This run uses the ASAP7 PDK with modified .lib files. The gates' delay, capacitance and power values were changed, so the results differ from those of the original ASAP7. The other PDK files (.lef, .gds, wire RC) are unchanged.

[config.mk]
export PLATFORM = asap7
export DESIGN_NAME = calc_arbiter
export DESIGN_NICKNAME = d
export VERILOG_FILES = /design/src/rtl/calc_arbiter.sv
export SDC_FILE = /design/constraint.sdc
export NUM_CORES = 1
export LEC_CHECK = 0
export BUFFER_PORTS_ARGS = -buffer_cell BUFx4_ASAP7_75t_R
export CAP_MARGIN = 10
export CORE_MARGIN = 2
export CORE_UTILIZATION = 54
export CORNER = TC
export DETAILED_ROUTE_END_ITERATION = 7
export PLACE_DENSITY = 0.95
export REMOVE_ABC_BUFFERS = 1
export SLEW_MARGIN = 15
export SYNTH_ARGS = -nofsm -noshare
export SYNTH_HDL_FRONTEND = slang
export SYNTH_SLANG_ARGS = --single-unit
export TC_NLDM_LIB_FILES = /design/modified/asap7sc7p5t_AO_RVT_TT_nldm_211120.lib /design/modified/asap7sc7p5t_INVBUF_RVT_TT_nldm_220122.lib /design/modified/asap7sc7p5t_OA_RVT_TT_nldm_211120.lib /design/modified/asap7sc7p5t_SIMPLE_RVT_TT_nldm_211120.lib /design/modified/asap7sc7p5t_SEQ_RVT_TT_nldm_220123.lib
[constraint.sdc]
# times in ps, capacitances in fF
create_clock -name clk -period 430 [get_ports clk]
set_clock_uncertainty 5 [all_clocks]
set_input_delay 43 -clock clk [delete_from_list [all_inputs] [get_ports clk]]
set_output_delay 43 -clock clk [all_outputs]
set_load 5 [all_outputs]
[src/rtl/calc_arbiter.sv]
// calc_arbiter
//   Shares one external datapath among NUM_REQ requesters with round-robin
//   arbitration and issues at most one operation per cycle. The granted
//   requester's operands are registered onto dp_a/dp_b/dp_c. A tag pipeline
//   carries {valid, id} alongside the datapath, so each response comes back
//   tagged with the requester that issued it.
//
// Ports
//   clk, rst_n              clock, asynchronous active-low reset
//   enable                  1 = grants allowed, 0 = issue paused
//   req_valid[NUM_REQ]      per-requester operation valid
//   req_ready[NUM_REQ]      combinational one-hot grant
//   req_a/req_b/req_c       flattened operands, requester i at [i*WIDTH +: WIDTH]
//   dp_a/dp_b/dp_c          registered operands to the shared datapath
//   dp_result               datapath result, valid LATENCY cycles after load
//   resp_valid/id/data      one-cycle response strobe, requester id, result
//   issue_count             saturating count of accepted operations
module calc_arbiter #(
  parameter int NUM_REQ = 4,
  parameter int WIDTH   = 32,
  parameter int LATENCY = 1,
  localparam int ID_W   = (NUM_REQ > 1) ? $clog2(NUM_REQ) : 1
) (
  input  logic                     clk,
  input  logic                     rst_n,
  input  logic                     enable,
  input  logic [NUM_REQ-1:0]       req_valid,
  output logic [NUM_REQ-1:0]       req_ready,
  input  logic [NUM_REQ*WIDTH-1:0] req_a,
  input  logic [NUM_REQ*WIDTH-1:0] req_b,
  input  logic [NUM_REQ*WIDTH-1:0] req_c,
  output logic [WIDTH-1:0]         dp_a,
  output logic [WIDTH-1:0]         dp_b,
  output logic [WIDTH-1:0]         dp_c,
  input  logic [WIDTH-1:0]         dp_result,
  output logic                     resp_valid,
  output logic [ID_W-1:0]          resp_id,
  output logic [WIDTH-1:0]         resp_data,
  output logic [15:0]              issue_count
);

  // Unflattened operand views, one entry per requester.
  logic [WIDTH-1:0] w_a [NUM_REQ];
  logic [WIDTH-1:0] w_b [NUM_REQ];
  logic [WIDTH-1:0] w_c [NUM_REQ];

  for (genvar gi = 0; gi < NUM_REQ; gi++) begin : g_unpack
    assign w_a[gi] = req_a[gi*WIDTH +: WIDTH];
    assign w_b[gi] = req_b[gi*WIDTH +: WIDTH];
    assign w_c[gi] = req_c[gi*WIDTH +: WIDTH];
  end

  logic [ID_W-1:0]    r_rr_ptr;
  logic [NUM_REQ-1:0] w_grant;
  logic [ID_W-1:0]    w_grant_id;
  logic               w_found;
  logic               w_fire;

  // Round-robin search starting at r_rr_ptr and wrapping. rst_n gates the
  // grant so nothing is offered while reset is held.
  always_comb begin
    // NOTE: every combinational output gets a default first so no path
    // through the block leaves it unassigned (which would infer a latch).
    w_grant    = '0;
    w_grant_id = '0;
    w_found    = 1'b0;
    for (int k = 0; k < NUM_REQ; k++) begin
      logic [ID_W-1:0] idx;
      // NOTE: blocking assignments here because idx and w_found are
      // consumed later in the same evaluation; clocked state uses <= only.
      idx = ID_W'((int'(r_rr_ptr) + k) % NUM_REQ);
      if (!w_found && req_valid[idx]) begin
        w_found    = 1'b1;
        w_grant_id = idx;
      end
    end
    if (enable && rst_n && w_found) begin
      w_grant[w_grant_id] = 1'b1;
    end
  end

  assign w_fire    = |w_grant;
  assign req_ready = w_grant;

  // Issue stage: operands plus the tag that travels with them.
  logic [WIDTH-1:0] r_dp_a, r_dp_b, r_dp_c;
  logic             r_issue_v;
  logic [ID_W-1:0]  r_issue_id;
  logic [15:0]      r_issue_count;

  always_ff @(posedge clk or negedge rst_n) begin
    if (!rst_n) begin
      r_rr_ptr      <= '0;
      r_dp_a        <= '0;
      r_dp_b        <= '0;
      r_dp_c        <= '0;
      r_issue_v     <= 1'b0;
      r_issue_id    <= '0;
      r_issue_count <= '0;
    end else begin
      r_issue_v  <= w_fire;
      r_issue_id <= w_grant_id;
      if (w_fire) begin
        r_rr_ptr <= (w_grant_id == ID_W'(NUM_REQ - 1)) ? '0 : w_grant_id + ID_W'(1);
        // Operands only move on a transfer so the datapath sees no idle toggling.
        r_dp_a   <= w_a[w_grant_id];
        r_dp_b   <= w_b[w_grant_id];
        r_dp_c   <= w_c[w_grant_id];
        if (r_issue_count != 16'hFFFF) begin
          r_issue_count <= r_issue_count + 16'd1;
        end
      end
    end
  end

  // Tag pipeline: LATENCY stages that line up with the datapath, so the last
  // stage is valid exactly when dp_result belongs to that issue.
  logic [LATENCY-1:0] r_tag_v;
  logic [ID_W-1:0]    r_tag_id [LATENCY];

  always_ff @(posedge clk or negedge rst_n) begin
    if (!rst_n) begin
      r_tag_v <= '0;
      // NOTE: the id array is only a few flops, so it is reset with the valids
      // to keep resp_id deterministic; a wide payload array would be left unreset.
      for (int s = 0; s < LATENCY; s++) begin
        r_tag_id[s] <= '0;
      end
    end else begin
      r_tag_v[0]  <= r_issue_v;
      r_tag_id[0] <= r_issue_id;
      for (int s = 1; s < LATENCY; s++) begin
        r_tag_v[s]  <= r_tag_v[s-1];
        r_tag_id[s] <= r_tag_id[s-1];
      end
    end
  end

  // Response register: strobe for one cycle, data and id hold otherwise.
  logic             r_resp_valid;
  logic [ID_W-1:0]  r_resp_id;
  logic [WIDTH-1:0] r_resp_data;

  always_ff @(posedge clk or negedge rst_n) begin
    if (!rst_n) begin
      r_resp_valid <= 1'b0;
      r_resp_id    <= '0;
      r_resp_data  <= '0;
    end else begin
      r_resp_valid <= r_tag_v[LATENCY-1];
      if (r_tag_v[LATENCY-1]) begin
        r_resp_id   <= r_tag_id[LATENCY-1];
        r_resp_data <= dp_result;
      end
    end
  end

  assign dp_a        = r_dp_a;
  assign dp_b        = r_dp_b;
  assign dp_c        = r_dp_c;
  assign resp_valid  = r_resp_valid;
  assign resp_id     = r_resp_id;
  assign resp_data   = r_resp_data;
  assign issue_count = r_issue_count;

endmodule

[asap7_excerpts/config.mk]
# Excerpt of asap7/config.mk
# A value set with ?= is a default, which the design's own settings replace.
export DONT_USE_CELLS          = *x1p*_ASAP7* *xp*_ASAP7*
export DONT_USE_CELLS          += SDF* ICG*
export MIN_ROUTING_LAYER       ?= M2
export MIN_CLK_ROUTING_LAYER   ?= M4
export MAX_ROUTING_LAYER       ?= M7
[asap7_excerpts/tech.lef]
# Excerpt of asap7/lef/asap7_tech_1x_201209.lef
LAYER M2
  TYPE ROUTING ;
  DIRECTION HORIZONTAL ;
  WIDTH 0.018 ;
  PITCH 0.045 0.036 ;
END M2
LAYER M3
  TYPE ROUTING ;
  DIRECTION VERTICAL ;
  PITCH 0.036 ;
  WIDTH 0.018 ;
END M3
LAYER M4
  TYPE ROUTING ;
  DIRECTION HORIZONTAL ;
  PITCH 0.048 ;
  WIDTH 0.024 ;
END M4
LAYER M5
  TYPE ROUTING ;
  DIRECTION VERTICAL ;
  PITCH 0.048 ;
  WIDTH 0.024 ;
END M5
LAYER M6
  TYPE ROUTING ;
  DIRECTION HORIZONTAL ;
  PITCH 0.064 ;
  WIDTH 0.032 ;
END M6
LAYER M7
  TYPE ROUTING ;
  DIRECTION VERTICAL ;
  PITCH 0.064 ;
  WIDTH 0.032 ;
  TYPE ROUTING ;
  DIRECTION VERTICAL ;
END M7
# Excerpt of asap7/lef/asap7sc7p5t_28_R_1x_220121a.lef
SITE asap7sc7p5t
  CLASS CORE ;
  SIZE 0.054 BY 0.270 ;
END asap7sc7p5t
[asap7_excerpts/setRC.tcl]
# Excerpt of asap7/setRC.tcl
# kohm/um and fF/um, for estimates until the routed wires are extracted.
set_layer_rc -layer M2 -resistance 4.62311E-02 -capacitance 1.84542E-01
set_layer_rc -layer M3 -resistance 3.63251E-02 -capacitance 1.53955E-01
set_layer_rc -layer M4 -resistance 2.03083E-02 -capacitance 1.89434E-01
set_layer_rc -layer M5 -resistance 1.93005E-02 -capacitance 1.71593E-01
set_layer_rc -layer M6 -resistance 1.18619E-02 -capacitance 1.76146E-01
set_layer_rc -layer M7 -resistance 1.25311E-02 -capacitance 1.47030E-01
set_wire_rc -signal -resistance 3.23151E-02 -capacitance 1.73323E-01
set_wire_rc -clock -resistance 5.13971E-02 -capacitance 1.44549E-01
[asap7_excerpts/modified/cells.lib]
/* modified .lib (not the original values) */
/* An excerpt, not the whole library; the values are the modified ones that the flow read. It holds,
   for a selection of cell families, the type with the most instances after synthesis (run 1). It
   also covers part of the worst setup path after layout (run 1). Some of that path's arcs have
   their delay table, with only the index points near the path's slews and loads. Of an arc's
   conditions, only those that set its delay on the path are kept. Further tables are examples, with
   their first few index points only. Units and nominal conditions, the same in each file, are given
   once. Everything else is left out. */
/* /design/modified/asap7sc7p5t_AO_RVT_TT_nldm_211120.lib (modified) */
library (asap7sc7p5t_AO_RVT_TT_nldm_211120) {
  delay_model : table_lookup;
  capacitive_load_unit (1,ff);
  leakage_power_unit : "1pW";
  time_unit : "1ps";
  voltage_unit : "1V";
  nom_voltage : 0.7;
  lu_table_template (delay_template_7x7_x1) {
    variable_1 : input_net_transition;
    variable_2 : total_output_net_capacitance;
  }
  cell (AO21x1_ASAP7_75t_R) {
    area : 0.08748;
    leakage_power () {
      value : 90.9998;
    }
    pin (Y) {
      direction : output;
      function : "(A1 * A2) + (B)";
    }
    pin (A1) {
      direction : input;
      capacitance : 0.405898;
    }
    pin (A2) {
      direction : input;
      capacitance : 0.416115;
    }
    pin (B) {
      direction : input;
      capacitance : 0.416638;
    }
  }
  cell (AO22x2_ASAP7_75t_R) {
    area : 0.1458;
    pin (Y) {
      direction : output;
      function : "(A1 * A2) + (B1 * B2)";
      timing () {
        related_pin : "B2";
        timing_sense : positive_unate;
        timing_type : combinational;
        when : "(!A1 * A2 * B1)";
        cell_fall (delay_template_7x7_x1) {
          index_1 ("40, 80");
          index_2 ("1.44, 2.88");
          values ( \
            "27.323, 29.9939", \
            "34.4256, 37.2055" \
          );
        }
      }
    }
    pin (A1) {
      direction : input;
      capacitance : 0.372442;
    }
    pin (A2) {
      direction : input;
      capacitance : 0.407835;
    }
    pin (B1) {
      direction : input;
      capacitance : 0.39866;
    }
    pin (B2) {
      direction : input;
      capacitance : 0.42697;
    }
  }
}
/* /design/modified/asap7sc7p5t_INVBUF_RVT_TT_nldm_220122.lib (modified) */
library (asap7sc7p5t_INVBUF_RVT_TT_nldm_211120) {
  lu_table_template (delay_template_7x7_x1) {
    variable_1 : input_net_transition;
    variable_2 : total_output_net_capacitance;
  }
  power_lut_template (power_template_7x7_x1) {
    variable_1 : input_transition_time;
    variable_2 : total_output_net_capacitance;
  }
  cell (BUFx2_ASAP7_75t_R) {
    area : 0.0729;
    leakage_power () {
      value : 77.7628;
    }
    pin (Y) {
      direction : output;
      function : "A";
      internal_power () {
        related_pin : "A";
        rise_power (power_template_7x7_x1) {
          index_1 ("5, 10");
          index_2 ("1.44, 2.88");
          values ( \
            "0.185959, 0.194851", \
            "0.182058, 0.190213" \
          );
        }
      }
    }
    pin (A) {
      direction : input;
      capacitance : 0.486194;
    }
  }
  cell (BUFx6f_ASAP7_75t_R) {
    area : 0.1458;
    pin (Y) {
      direction : output;
      function : "A";
      timing () {
        related_pin : "A";
        timing_sense : positive_unate;
        timing_type : combinational;
        cell_fall (delay_template_7x7_x1) {
          index_1 ("10, 20");
          index_2 ("46.08, 92.16, 184.32");
          values ( \
            "36.7621, 58.2832, 101.221", \
            "39.7441, 61.2238, 104.162" \
          );
        }
      }
    }
    pin (A) {
      direction : input;
      capacitance : 1.09461;
    }
  }
  cell (INVx1_ASAP7_75t_R) {
    area : 0.04374;
    leakage_power () {
      value : 26.091;
    }
    pin (Y) {
      direction : output;
      function : "!A";
      timing () {
        related_pin : "A";
        timing_sense : negative_unate;
        timing_type : combinational;
        cell_rise (delay_template_7x7_x1) {
          index_1 ("5, 10");
          index_2 ("0.72, 1.44, 2.88");
          values ( \
            "5.52572, 7.873, 12.4604", \
            "6.95949, 9.29272, 13.8503" \
          );
        }
      }
    }
    pin (A) {
      direction : input;
      capacitance : 0.52074;
    }
  }
}
/* /design/modified/asap7sc7p5t_OA_RVT_TT_nldm_211120.lib (modified) */
library (asap7sc7p5t_OA_RVT_TT_nldm_211120) {
  lu_table_template (delay_template_7x7_x1) {
    variable_1 : input_net_transition;
    variable_2 : total_output_net_capacitance;
  }
  power_lut_template (power_template_7x7_x1) {
    variable_1 : input_transition_time;
    variable_2 : total_output_net_capacitance;
  }
  cell (OA211x2_ASAP7_75t_R) {
    area : 0.11664;
    leakage_power () {
      value : 83.9764;
    }
    pin (Y) {
      direction : output;
      function : "(A1 * B * C) + (A2 * B * C)";
      timing () {
        related_pin : "A1";
        timing_sense : positive_unate;
        timing_type : combinational;
        cell_fall (delay_template_7x7_x1) {
          index_1 ("160, 320");
          index_2 ("1.44, 2.88, 5.76");
          values ( \
            "64.4975, 69.1614, 76.5447", \
            "83.9035, 89.0403, 96.9171" \
          );
        }
      }
      timing () {
        related_pin : "B";
        timing_sense : positive_unate;
        timing_type : combinational;
        when : "(A1 * A2 * C)";
        cell_fall (delay_template_7x7_x1) {
          index_1 ("10, 20");
          index_2 ("1.44, 2.88");
          values ( \
            "39.0455, 43.3308", \
            "42.5439, 46.8085" \
          );
        }
      }
      internal_power () {
        related_pin : "C";
        when : "(!A1 * A2 * B)";
        rise_power (power_template_7x7_x1) {
          index_1 ("5, 10, 20");
          index_2 ("1.44, 2.88");
          values ( \
            "0.209819, 0.216711", \
            "0.207621, 0.214668", \
            "0.206056, 0.212563" \
          );
        }
      }
    }
    pin (A1) {
      direction : input;
      capacitance : 0.463687;
    }
    pin (A2) {
      direction : input;
      capacitance : 0.491063;
    }
    pin (B) {
      direction : input;
      capacitance : 0.374121;
    }
    pin (C) {
      direction : input;
      capacitance : 0.384231;
    }
  }
}
/* /design/modified/asap7sc7p5t_SIMPLE_RVT_TT_nldm_211120.lib (modified) */
library (asap7sc7p5t_SIMPLE_RVT_TT_nldm_211120) {
  lu_table_template (delay_template_7x7_x1) {
    variable_1 : input_net_transition;
    variable_2 : total_output_net_capacitance;
  }
  cell (AND2x2_ASAP7_75t_R) {
    area : 0.08748;
    leakage_power () {
      value : 92.8673;
    }
    pin (Y) {
      direction : output;
      function : "(A * B)";
      timing () {
        related_pin : "A";
        timing_sense : positive_unate;
        timing_type : combinational;
        cell_rise (delay_template_7x7_x1) {
          index_1 ("5, 10");
          index_2 ("1.44, 2.88");
          values ( \
            "26.0967, 30.9089", \
            "27.7235, 32.5212" \
          );
        }
      }
    }
    pin (A) {
      direction : input;
      capacitance : 0.43016;
    }
    pin (B) {
      direction : input;
      capacitance : 0.468427;
    }
  }
  cell (NAND2x1_ASAP7_75t_R) {
    area : 0.08748;
    leakage_power () {
      value : 61.1278;
    }
    pin (Y) {
      direction : output;
      function : "(!A) + (!B)";
      timing () {
        related_pin : "A";
        timing_sense : negative_unate;
        timing_type : combinational;
        cell_rise (delay_template_7x7_x1) {
          index_1 ("5, 10");
          index_2 ("0.72, 1.44, 2.88");
          values ( \
            "7.57528, 9.73915, 13.9596", \
            "8.82752, 11.0624, 15.2688" \
          );
        }
      }
    }
    pin (A) {
      direction : input;
      capacitance : 0.841656;
    }
    pin (B) {
      direction : input;
      capacitance : 0.841781;
    }
  }
  cell (NOR2x1_ASAP7_75t_R) {
    area : 0.08748;
    leakage_power () {
      value : 41.852;
    }
    pin (Y) {
      direction : output;
      function : "(!A * !B)";
      timing () {
        related_pin : "A";
        timing_sense : negative_unate;
        timing_type : combinational;
        cell_rise (delay_template_7x7_x1) {
          index_1 ("5, 10, 20");
          index_2 ("0.72, 1.44, 2.88");
          values ( \
            "10.0658, 13.1087, 19.1032", \
            "11.6966, 14.7635, 20.7891", \
            "14.2857, 17.6984, 23.7564" \
          );
        }
      }
    }
    pin (A) {
      direction : input;
      capacitance : 1.1015;
    }
    pin (B) {
      direction : input;
      capacitance : 1.1189;
    }
  }
  cell (OR4x1_ASAP7_75t_R) {
    area : 0.10206;
    leakage_power () {
      value : 89.7152;
    }
    pin (Y) {
      direction : output;
      function : "(A) + (B) + (C) + (D)";
      timing () {
        related_pin : "C";
        timing_sense : positive_unate;
        timing_type : combinational;
        cell_fall (delay_template_7x7_x1) {
          index_1 ("5, 10, 20");
          index_2 ("0.72, 1.44");
          values ( \
            "32.3758, 36.0333", \
            "33.3199, 36.9835", \
            "35.1393, 38.8166" \
          );
        }
      }
    }
    pin (A) {
      direction : input;
      capacitance : 0.637907;
    }
    pin (B) {
      direction : input;
      capacitance : 0.590485;
    }
    pin (C) {
      direction : input;
      capacitance : 0.586121;
    }
    pin (D) {
      direction : input;
      capacitance : 0.606938;
    }
  }
  cell (TIEHIx1_ASAP7_75t_R) {
    area : 0.04374;
    leakage_power () {
      value : 0.692698;
    }
    pin (H) {
      direction : output;
      function : "1";
    }
  }
  cell (XNOR2x2_ASAP7_75t_R) {
    area : 0.16038;
    leakage_power () {
      value : 219.979;
    }
    pin (Y) {
      direction : output;
      function : "(A * B) + (!A * !B)";
      timing () {
        related_pin : "A";
        timing_sense : positive_unate;
        timing_type : combinational;
        when : "B";
        cell_rise (delay_template_7x7_x1) {
          index_1 ("5, 10");
          index_2 ("1.44, 2.88, 5.76");
          values ( \
            "26.1426, 30.5545, 38.1312", \
            "27.521, 31.9323, 39.5105" \
          );
        }
      }
    }
    pin (A) {
      direction : input;
      capacitance : 0.933749;
    }
    pin (B) {
      direction : input;
      capacitance : 0.902734;
    }
  }
}
/* /design/modified/asap7sc7p5t_SEQ_RVT_TT_nldm_220123.lib (modified) */
library (asap7sc7p5t_SEQ_RVT_TT_nldm_220123) {
  lu_table_template (delay_template_7x7) {
    variable_1 : input_net_transition;
    variable_2 : total_output_net_capacitance;
  }
  power_lut_template (passive_power_template_7x1) {
    variable_1 : input_transition_time;
  }
  cell (DFFASRHQNx1_ASAP7_75t_R) {
    area : 0.37908;
    leakage_power () {
      value : 265.471;
    }
    pin (QN) {
      direction : output;
      function : "IQN";
      timing () {
        related_pin : "CLK";
        timing_sense : non_unate;
        timing_type : rising_edge;
        cell_fall (delay_template_7x7) {
          index_1 ("10, 20");
          index_2 ("1.44, 2.88, 5.76");
          values ( \
            "68.8366, 79.2872, 94.7307", \
            "72.6994, 83.1521, 98.5984" \
          );
        }
      }
    }
    pin (CLK) {
      direction : input;
      capacitance : 0.472157;
      internal_power () {
        when : "(!D * !RESETN * !SETN * !QN)";
        rise_power (passive_power_template_7x1) {
          index_1 ("5, 10, 20");
          values ( \
            "0.424552, 0.419932, 0.412173" \
          );
        }
      }
    }
    pin (D) {
      direction : input;
      capacitance : 0.572913;
    }
    pin (RESETN) {
      direction : input;
      capacitance : 0.754586;
    }
    pin (SETN) {
      direction : input;
      capacitance : 1.10104;
    }
    ff (IQN,IQNN) {
      clear : "!SETN";
      clocked_on : "CLK";
      next_state : "!D";
      preset : "!RESETN";
    }
  }
}
# results with the modified .lib
Use of the excerpt's cells after synthesis (run 1)
{"cell": "OA211x2", "n": 385, "area_um2": 44.906}
{"cell": "BUFx2", "n": 272, "area_um2": 19.829}
{"cell": "INVx1", "n": 158, "area_um2": 6.911}
{"cell": "DFFASRHQNx1", "n": 155, "area_um2": 58.757}
{"cell": "AO21x1", "n": 130, "area_um2": 11.372}
{"cell": "NAND2x1", "n": 106, "area_um2": 9.273}
{"cell": "OR4x1", "n": 99, "area_um2": 10.104}
{"cell": "AND2x2", "n": 35, "area_um2": 3.062}
{"cell": "XNOR2x2", "n": 8, "area_um2": 1.283}
{"cell": "NOR2x1", "n": 6, "area_um2": 0.525}
{"cell": "TIEHIx1", "n": 1, "area_um2": 0.044}
{"cell": "other types (16)", "n": 50, "area_um2": 5.555}
{"cell": "all cells", "n": 1405, "area_um2": 171.621}

Cell delays on the worst setup path of the routed design (run 1)
Loads are pin plus wire capacitance. Wire resistance can move a delay away from a plain table lookup.
{"block": "layout_launch", "path_kind": "register to register", "launch_clk_at_ps": 69.7}
{"cell": "DFFASRHQNx1", "pins": "CLK->QN", "edges": "rise->fall", "wire_delay_in_ps": 0.0, "input_slew_ps": 14.5, "output_load_fF": 4.74, "cell_delay_ps": 90.8}
{"cell": "AO22x2", "pins": "B2->Y", "edges": "fall->fall", "wire_delay_in_ps": 0.4, "input_slew_ps": 60.8, "output_load_fF": 2.63, "cell_delay_ps": 33.2}
{"cell": "BUFx6f", "pins": "A->Y", "edges": "fall->fall", "wire_delay_in_ps": 0.3, "input_slew_ps": 12.8, "output_load_fF": 80.79, "cell_delay_ps": 22.4}
{"cell": "OA211x2", "pins": "A1->Y", "edges": "fall->fall", "wire_delay_in_ps": 97.8, "input_slew_ps": 308.3, "output_load_fF": 0.87, "cell_delay_ps": 80.4}
{"cell": "OR4x1", "pins": "C->Y", "edges": "fall->fall", "wire_delay_in_ps": 0.1, "input_slew_ps": 19.9, "output_load_fF": 0.63, "cell_delay_ps": 34.7}
{"cell": "OA211x2", "pins": "B->Y", "edges": "fall->fall", "wire_delay_in_ps": 0.1, "input_slew_ps": 14.5, "output_load_fF": 0.85, "cell_delay_ps": 38.9}
{"block": "layout_capture", "arrival_time_ps": 468.8, "required_ps": 487.8, "path_slack_ps": 19.0}

# results with the modified .lib
==> results of run 1 <==
-- final timing paths --
check                      cells past startpoint               startpoint                   endpoint  slack (ps)
min reg2reg                                    1      r_issue_v$_DFF_PN0_          r_tag_v$_DFF_PN0_          41
max in group asynchronous                      6                    rst_n       dp_a[18]$_DFFE_PN0P_         218
max                                            5  r_rr_ptr[0]$_DFFE_PN0P_       dp_c[31]$_DFFE_PN0P_          19
min in group asynchronous                      4                    rst_n   resp_data[2]$_DFFE_PN0P_           7
max reg2reg                                    5  r_rr_ptr[0]$_DFFE_PN0P_       dp_c[31]$_DFFE_PN0P_          19
min                                            3            dp_result[12]  resp_data[12]$_DFFE_PN0P_           6
-- critical path: stages (launching register included) --
cell and delay [ps]:
DFFASRHQNx1 91, AO22x2 33, BUFx6f 22, OA211x2 80, OR4x1 35, OA211x2 39
-- cell usage in the layout, fill, tap and decap left out, types with 5 or more instances in the layout --
cell          count
NAND2x1         106
INVx1           157
BUFx3            15
TIEHIx1         155
AO21x1          129
XNOR2x2           8
OA211x2         385
OA21x2            5
BUFx6f           14
AND2x2           35
NOR2x1            6
BUFx4           574
BUFx10           16
BUFx2            66
DFFASRHQNx1     155
CKINVDCx5p33      5
OR5x1             5
OR4x1            99
-- logic make-up after synthesis --
group	synth area share, %
AND/OR/NAND/NOR	14.6
other	0.0255
XOR/XNOR	1.16
AO/OA/AOI/OAI	33.9
flip-flops	34.2
buffers and inverters	16.1
-- routing by layer --
metal | vias up | GRT usage, % | wire length [um]
M1 | 5891 | - | -
M3 | 2359 | 28.4 | 2840
M7 | - | 0 | 0
M2 | 8981 | 31.2 | 1740
M4 | 419 | 12.7 | 1570
M5 | 10 | 8.46 | 600
M6 | 0 | 0 | 4
-- Yosys cell counts (2+ instances only) --
master / number
AND2x2: 35
AND3x1: 4
AND3x2: 2
AND4x1: 2
AO21x1: 130
AOI21x1: 4
AOI221x1: 2
BUFx2: 272
BUFx3: 10
DFFASRHQNx1: 155
INVx1: 158
NAND2x1: 106
NOR2x1: 6
OA211x2: 385
OA21x2: 5
OAI21x1: 2
OR2x2: 3
OR3x1: 3
OR4x1: 99
OR5x1: 5
XNOR2x1: 4
XNOR2x2: 8
-- flip-flops by register name, summed over array words and instances, names as in the netlist --
signal,count
dp_a,32
dp_b,32
dp_c,32
issue_count,16
r_issue_id,2
r_issue_v,1
r_rr_ptr,2
r_tag_id,2
r_tag_v,1
resp_data,32
resp_id,2
resp_valid,1
-- power breakdown --
group | internal (W) | leakage, nW | switching [W]
sequential | 0.00103 | 26.1 | 0.000122
combinational | 0.00107 | 92.3 | 0.000933
clock | 0.000206 | 3.87 | 0.000194
total | 0.00231 | 122 | 0.00125
-- per-stage QoR --
step / utilization (%) / std cells / setup TNS, ps / setup slack [ps] / total power [W]
2_1_floorplan: - / 1277 / -45554 / -410 / 0.00255
3_3_place_gp: 71.6 / 2009 / 0 / 98.8 / 0.00310
3_5_place_dp: 71.6 / 2009 / 0 / 91.0 / 0.00312
4_1_cts: 75.1 / 2107 / 0 / 28.2 / 0.00353
5_1_grt: 75.2 / 2108 / 0 / 14.5 / 0.00363
6_report: 75.2 / 2108 / 0 / 19.0 / 0.00356
-- layout make-up --
type | instances | area (um^2)
multi-input combinational | 808 | 85.2
clock buffer | 17 | 3.37
fill | 1315 | 77.2
sequential | 155 | 58.8
tap | 130 | 3.79
inverter | 159 | 6.98
timing repair buffer | 669 | 67.0
tie | 155 | 6.78
clock inverter | 15 | 2.78
-- what timing repair did --
item	4_1_cts	5_1_grt
hold buffers	66	0
endpoints found under the hold margin	39	0
setup buffers	0	0
==> results.cfg, run 1 <==
[place]
place.gp.congestion = 0.622
port_buffers = 573
placed_area_um2 = 223
dpl.hpwl_um = 4790

[final_layout]
areaGrowthSynthToFinish_pct = 36.7
drive_gt1_share_pct = 57.8
diodes = 0
nets = 2388
stdcell_area_um2 = 235

[critical_path]
critPathMaxFanout = 126
worst-endpoint-required_ps = 488
critPathLaunchType = flip-flop
critPathCaptureType = flip-flop
arrival_ps = 469
crit_type = flip-flop to flip-flop

[sta]
worst_slew_pin_slew_ps = 319
drv_slew = 0
rsz0062_at_grt = false
finalCriticalPeriod_ps = 411
hold_ws_ps = 5.65
fmaxAchievable_mhz = 2430
hold_violations = 0
maxSlewHeadroom_pct = 0.271
finalCritPeriodShare_pct = 95.6
setup-violations-final = 0

[hold_path]
hold_class = input port to flip-flop

[floorplan]
core-area_um2 = 312
ioPinCount = 574
rows = 65
die_h_um = 21.8
floorplan.die_area_um2 = 476
die_w_um = 21.8
start_util_pct = 55.0

[synth]
synth-seq-cells = 155
yosys-top-cells-area = DFFASRHQNx1, OA211x2, BUFx2
synthesis.area_um2 = 172
ys_seq_area_share_pct = 34.2
ys_warn_count = 1
syn-instance-count = 1405
async_reset_ff_share_pct = 100
ys.flop_type = DFFASRHQNx1
avgSynthCellArea_um2 = 0.122
yosysTopAreaCellShare_pct = 34.2
ys_types = 27
synth_area_leader_cell = DFFASRHQNx1

[routing]
antenna_left = 0
via_per_inst = 8.38
postRouteWirelength_um = 6750
vias = 17660
drt_pre_antenna_iters = 4
wl_per_cell_um = 3.20
drc = 0
drt_iter0_markers = 636

[job]
drv_cap = 0

[global_route]
overflow = 0
grt_pass1_wl_um = 9640
grt_max_degree = 127
grtUsageTotal_pct = 16.2
grt_pass1_vias = 15574

[cts]
htree_levels = 4
path_clk_slew_ps = 14
cts_tree = done
worstSkewPairLatency_ps = 70
clock-sinks = 155
cts_root_buf = BUFx4
cts_made_buffers = 17
clockBufferDepth = 2
ctsResizeCount = 0

[power_and_ir_drop]
p_leak_nw = 122
powerDensity_mw_per_mm2 = 15200
vdd_drop_max_mv = 5.66

[run_status]
status = complete, no violations
No activity file was read; power rests on OpenSTA's default activity.
==> run 2: changes to the inputs <==
ABC_AREA = 1   (was not set)
CORE_UTILIZATION = 55   (was 54)
PLACE_DENSITY = 0.94   (was 0.95)
# results with the modified .lib
==> run 2 against run 1 <==
  * Power increased by 61%
  * Combinational power increased by 110%
  * Cell area increased by 32%
  * Via count increased by 14%
  * Critical path type is now flip-flop to output port
  * Largest cell class unchanged
==> results.cfg, run 2 <==
[final_layout]
fin_cells = 3002
nets = 3263
areaGrowthSynthToFinish_pct = 34.4
fillers = 1424
diodes = 0
drive_gt1_share_pct = 34.6
layout_commonest_cell = BUFx4
final_cell_mix = BUFx4, INVx1, AOI21x1, NAND3x1, NAND2x1
postLayoutCoreUtil_pct = 74.9

[sta]
worst_slew_pin_slew_ps = 243
setup-violations-final = 0
setup_slack_ps = 19.8
rsz0062_at_grt = false
finalCritPeriodShare_pct = 95.4
maxSlewHeadroom_pct = 24.2
fmaxAchievable_mhz = 2440
finalCriticalPeriod_ps = 410
drv_slew = 0
hold_violations = 0

[power_and_ir_drop]
vdd_drop_max_mv = 9.65
powerDensity_mw_per_mm2 = 18400
p_leak_nw = 150

[synth]
synthSimpleGateAreaFrac_pct = 32.7
synth_common_cells = INVx1, AOI21x1, NAND3x1
ys.flop_type = DFFASRHQNx1
synth-compound-area-share_pct = 22.1
yosysMostFrequentCell = INVx1
ys_types = 27
synthAdderAreaFrac_pct = 0
ys_seq_area_share_pct = 25.5
ys_warn_count = 1
synthXorXnorAreaFrac_pct = 0.778
yosys-top-cells-area = DFFASRHQNx1, NAND3x1, AOI21x1
synth_comb_area_leader = simple AND/OR/NAND/NOR gates
avgSynthCellArea_um2 = 0.114
synthesis.area_um2 = 230
yosysTopAreaCellShare_pct = 25.5
syn-instance-count = 2022
synth-seq-cells = 155
synth_area_leader_cell = DFFASRHQNx1
async_reset_ff_share_pct = 100

[cts]
clock-sinks = 155
clockBufferDepth = 2
cts_root_buf = BUFx4
htree_levels = 4
path_clk_slew_ps = 14
worstSkewPairLatency_ps = 73
cts_tree = done
cts_made_buffers = 17

[global_route]
grtUsageTotal_pct = 14.5
grt_use_m4_pct = 8.64
grt_busiest_layer = M3
grtUsagem3_pct = 29.3
overflow = 0
grt_max_degree = 108
grt_use_m2_pct = 27.0
grt_pass1_vias = 19535
grt_pass1_wl_um = 10900

[floorplan]
die_w_um = 24.5
start_util_pct = 55.7
rows = 75
ioPinCount = 574
floorplan.die_area_um2 = 599
core-area_um2 = 413
die_h_um = 24.5

[place]
dpl_worst_slack_ps = 54.0
dp_cells = 2804
place.gp.congestion = 0.602
dpl.hpwl_um = 5470
port_buffers = 573

[routing]
postRouteWirelength_um = 7400
via_per_inst = 6.73
route.m3.wl_um = 3510
wirelength_m2_um = 1950
drt_pre_antenna_iters = 6
drt_iter0_markers = 324
vias = 20218
wl_per_cell_um = 2.46
antenna_left = 0
m4_length_um = 1360
drc = 0

[run_status]
status = complete, no violations

[critical_path]
r2r-start = r_rr_ptr[0]$_DFFE_PN0P_
startpoint = r_rr_ptr[0]$_DFFE_PN0P_
critPathCaptureType = output port
r2r_setup_slack_ps = 32
crit_type = flip-flop to output port
reg2reg_to = dp_b[21]$_DFFE_PN0P_
arrival_ps = 362
worst-r2r-cell-count = 13
critPathMaxFanout = 17
path_cells = BUFx3 > INVx8 > NAND2x2 > NAND2x2 > INVx1 > AOI211x1 > NAND2x2 > NAND2x2 > INVx2 > NOR2x2 > AND2x2 > BUFx4
crit_top_cell = NAND2x2
worst_path_max_delay_cell = DFFASRHQNx1
worst-endpoint-required_ps = 382
worst_path_largest_cell_delay_ps = 62
critPathLaunchType = flip-flop
endpoint = req_ready[2]

[job]
drv_cap = 0

[hold_path]
min_delay_path_depth = 7
hold_class = input port to flip-flop
## run 2: changes by cell type in the layout (fill, tap and decap cells not counted), moves of 33 or more
| cell | delta |
|---|---|
| NAND3x1 | +294 |
| AND2x2 | -33 |
| INVx2 | +96 |
| BUFx2 | +94 |
| OR4x1 | -94 |
| AO21x1 | -120 |
| AOI21x1 | +392 |
| NOR2x1 | +110 |
| NAND2x1 | +61 |
| OA211x2 | -385 |
| INVx1 | +401 |
## run 2: worst min-delay path by stage
stage,from,to
finish,req_c[28],dp_c[28]$_DFFE_PN0P_
global route,req_b[19],dp_b[19]$_DFFE_PN0P_
CTS,req_b[81],dp_b[17]$_DFFE_PN0P_
detailed placement,r_issue_id[1]$_DFF_PN0_,r_tag_id[1]$_DFF_PN0_
global placement,r_issue_v$_DFF_PN0_,r_tag_v$_DFF_PN0_
floorplan,rst_n,dp_a[0]$_DFFE_PN0P_
## run 2: cell type report
cell class,instances,area (um^2),area share [%]
repair inverters,1,0.0875,0.0282
well taps,150,4.37,1.41
clock inverters,10,1.14,0.367
clock buffers,21,3.83,1.24
flip-flops and latches,155,58.8,19.0
multi-input cells,1059,128,41.4
inverters,660,30.6,9.87
repair buffers,791,75.9,24.5
tie cells,155,6.78,2.19
## run 2: cell families (layout without fill, tap and decap cells)
kind of cell,count (synthesis),count (layout)
AOI/OAI and AO/OA,442,442
other,1,155
buffers and inverters,807,1483
DFF,155,155
xor gates and xnor gates,11,11
and+or+nand+nor,606,606
## run 2: stage by stage
stage	total power (W)	instance area, um^2	hold slack [ps]	setup TNS (ps)
floorplan	0.00382	224	13.7	-43671
global placement	0.00509	292	45.3	0
detailed placement	0.00517	292	46.3	0
CTS	0.00565	309	0.0562	0
global route	0.00588	310	-0.00158	0
finish	0.00571	310	3.56	0
## run 2: report_power, final
| group | internal, W | switching [W] | total [W] |
|---|---|---|---|
| clock network | 0.000210 | 0.000177 | 0.000387 |
| registers | 0.00105 | 0.000130 | 0.00118 |
| logic | 0.00181 | 0.00234 | 0.00415 |
## run 2: critical path, delay by kind of cell, from the launching register on
| family | cells | cell delay [ps] |
|---|---|---|
| buf+inv | 5 | 91 |
| simple gates | 6 | 111 |
| flops | 1 | 62 |
| compound gates | 1 | 19 |
## run 2: per-layer routing
layer	vias to the layer above	share of wire [%]
M6	0	0
M2	10572	26
M3	1769	48
M7	-	0
M1	7499	-
M4	376	18
M5	2	7.6
## run 2: timing repair
item	CTS	global route
gates resized for setup	3	3
setup buffers	4	2
gates cloned	0	1
hold buffers	151	9
pin swaps	1	0
endpoints found under the setup margin	4	3
endpoints found under the hold margin	153	8
==> run 3: changes to the inputs <==
RECOVER_POWER = 25   (was not set)
# results with the modified .lib
==> run 3 against run 2 <==
  * The run now ends with max-capacitance violations, max-slew violations unresolved
  * Routed wire length is essentially flat
  * Non-clock buffer count is the same
  * Maximum frequency is essentially flat
  * Register-to-register slack is essentially flat
  * Sequential share of layout area is essentially flat
  * Hold slack is essentially flat
  * Cell area is essentially flat
  * Sequential cell count is the same
  * Critical endpoint unchanged
==> results.cfg, run 3 (synthesis results as in run 2) <==
[run_status]
status = finished with violations
violations = max-capacitance violations, max-slew violations

[final_layout]
layout_commonest_cell = BUFx4
stdcell_area_um2 = 310
nets = 3263
drive_gt1_share_pct = 34.6
fillers = 1427
fin_cells = 3002
final_cell_mix = BUFx4, INVx1, AOI21x1, NAND3x1, NAND2x1
areaGrowthSynthToFinish_pct = 34.4
diodes = 0

[routing]
drt_pre_antenna_iters = 6
wl_per_cell_um = 2.46
postRouteWirelength_um = 7390
antenna_left = 0
drc = 0
drt_iter0_markers = 346
via_per_inst = 6.74
vias = 20228

[sta]
fmaxAchievable_mhz = 2440
maxSlewHeadroom_pct = -38.7
rsz0062_at_grt = false
hold_violations = 0
worst_slew_pin_slew_ps = 444
finalCritPeriodShare_pct = 95.4
finalCriticalPeriod_ps = 410
fin_setup_tns_ps = 0
setup-violations-final = 0
setup_slack_ps = 19.8
drv_slew = 108

[floorplan]
core-area_um2 = 413
die_w_um = 24.5
die_h_um = 24.5
rows = 75
start_util_pct = 55.7
floorplan.die_area_um2 = 599
ioPinCount = 574

[cts]
cts_made_buffers = 17
htree_levels = 4
clockBufferDepth = 2
path_clk_slew_ps = 14
cts_tree = done
clock-sinks = 155
worstSkewPairLatency_ps = 73
cts_root_buf = BUFx4

[critical_path]
critPathCaptureType = output port
crit_type = flip-flop to output port
critPathLaunchType = flip-flop
critPathMaxFanout = 17
arrival_ps = 362
worst-endpoint-required_ps = 382

[global_route]
grtUsageTotal_pct = 14.5
grt_pass1_vias = 19535
grt_pass1_wl_um = 10900
overflow = 0
grt_max_degree = 108

[place]
dpl_worst_slack_ps = 54.0
port_buffers = 573
place.gp.congestion = 0.602
dp_cells = 2804
placed_area_um2 = 292
dpl.hpwl_um = 5470

[job]
drv_cap = 1

[power_and_ir_drop]
powerDensity_mw_per_mm2 = 18500
vdd_drop_max_mv = 9.65
p_leak_nw = 150

[hold_path]
hold_class = input port to flip-flop
[run 3: worst paths after layout]
path | depth (start not counted) | startpoint | end | slack [ps]
worst max-delay path | 12 | r_rr_ptr[0]$_DFFE_PN0P_ | req_ready[2] | 20
worst min-delay path | 7 | req_c[28] | dp_c[28]$_DFFE_PN0P_ | 4
min in group asynchronous | 3 | rst_n | issue_count[5]$_DFFE_PN0P_ | 21
worst max register to register | 13 | r_rr_ptr[0]$_DFFE_PN0P_ | dp_b[21]$_DFFE_PN0P_ | 32
max in group asynchronous | 4 | rst_n | dp_b[2]$_DFFE_PN0P_ | 118
worst min register to register | 1 | r_issue_v$_DFF_PN0_ | r_tag_v$_DFF_PN0_ | 45
[run 3: where the power goes]
| part | internal, W | leakage, nW | total (W) | switching, W |
|---|---|---|---|---|
| clock network | 0.000210 | 3.75 | 0.000387 | 0.000177 |
| registers | 0.00105 | 25.7 | 0.00118 | 0.000130 |
| logic | 0.00181 | 120 | 0.00415 | 0.00234 |
[run 3: worst max-delay path: stages, from the launching register on]
cell and delay (ps):
DFFASRHQNx1 62, BUFx3 29, INVx8 13, NAND2x2 11, NAND2x2 7, INVx1 12
AOI211x1 19, NAND2x2 35, NAND2x2 15, INVx2 11, NOR2x2 13, AND2x2 31
BUFx4 26
[run 3: repair_timing]
item                                    in CTS  in global routing
pin swaps                                    1                  0
cloned                                       0                  1
resized for setup                            3                  3
hold endpoints to repair                   153                  8
setup buffers                                4                  2
hold buffers                               151                  9
endpoints found under the setup margin       4                  3
[run 3: per-layer routing]
layer | track usage, % | vias up | routed length, um
M2 | 27.0 | 10573 | 1950
M6 | 0 | 0 | 0
M4 | 8.64 | 373 | 1370
M7 | 0 | - | 0
M3 | 29.3 | 1781 | 3510
M1 | - | 7499 | -
M5 | 6.31 | 2 | 562
[run 3: through the flow]
stage / utilization [%] / hold slack (ps) / total power (W)
floorplan: - / 13.7 / 0.00382
global placement: 70.7 / 45.3 / 0.00509
detailed placement: 70.7 / 46.3 / 0.00517
CTS: 74.7 / 0.0562 / 0.00565
global route: 74.9 / -0.00158 / 0.00588
finish: 74.9 / 3.55 / 0.00571
[run 3: layout make-up]
type,instances,area (um^2),area share [%]
tie cells,155,6.78,2.19
clock buffers,21,3.83,1.24
well taps,150,4.37,1.41
multi-input cells,1059,128,41.4
repair inverters,1,0.0875,0.0283
clock inverters,10,1.14,0.367
inverters,660,30.6,9.88
repair buffers,791,75.8,24.5
flip-flops and latches,155,58.8,19.0
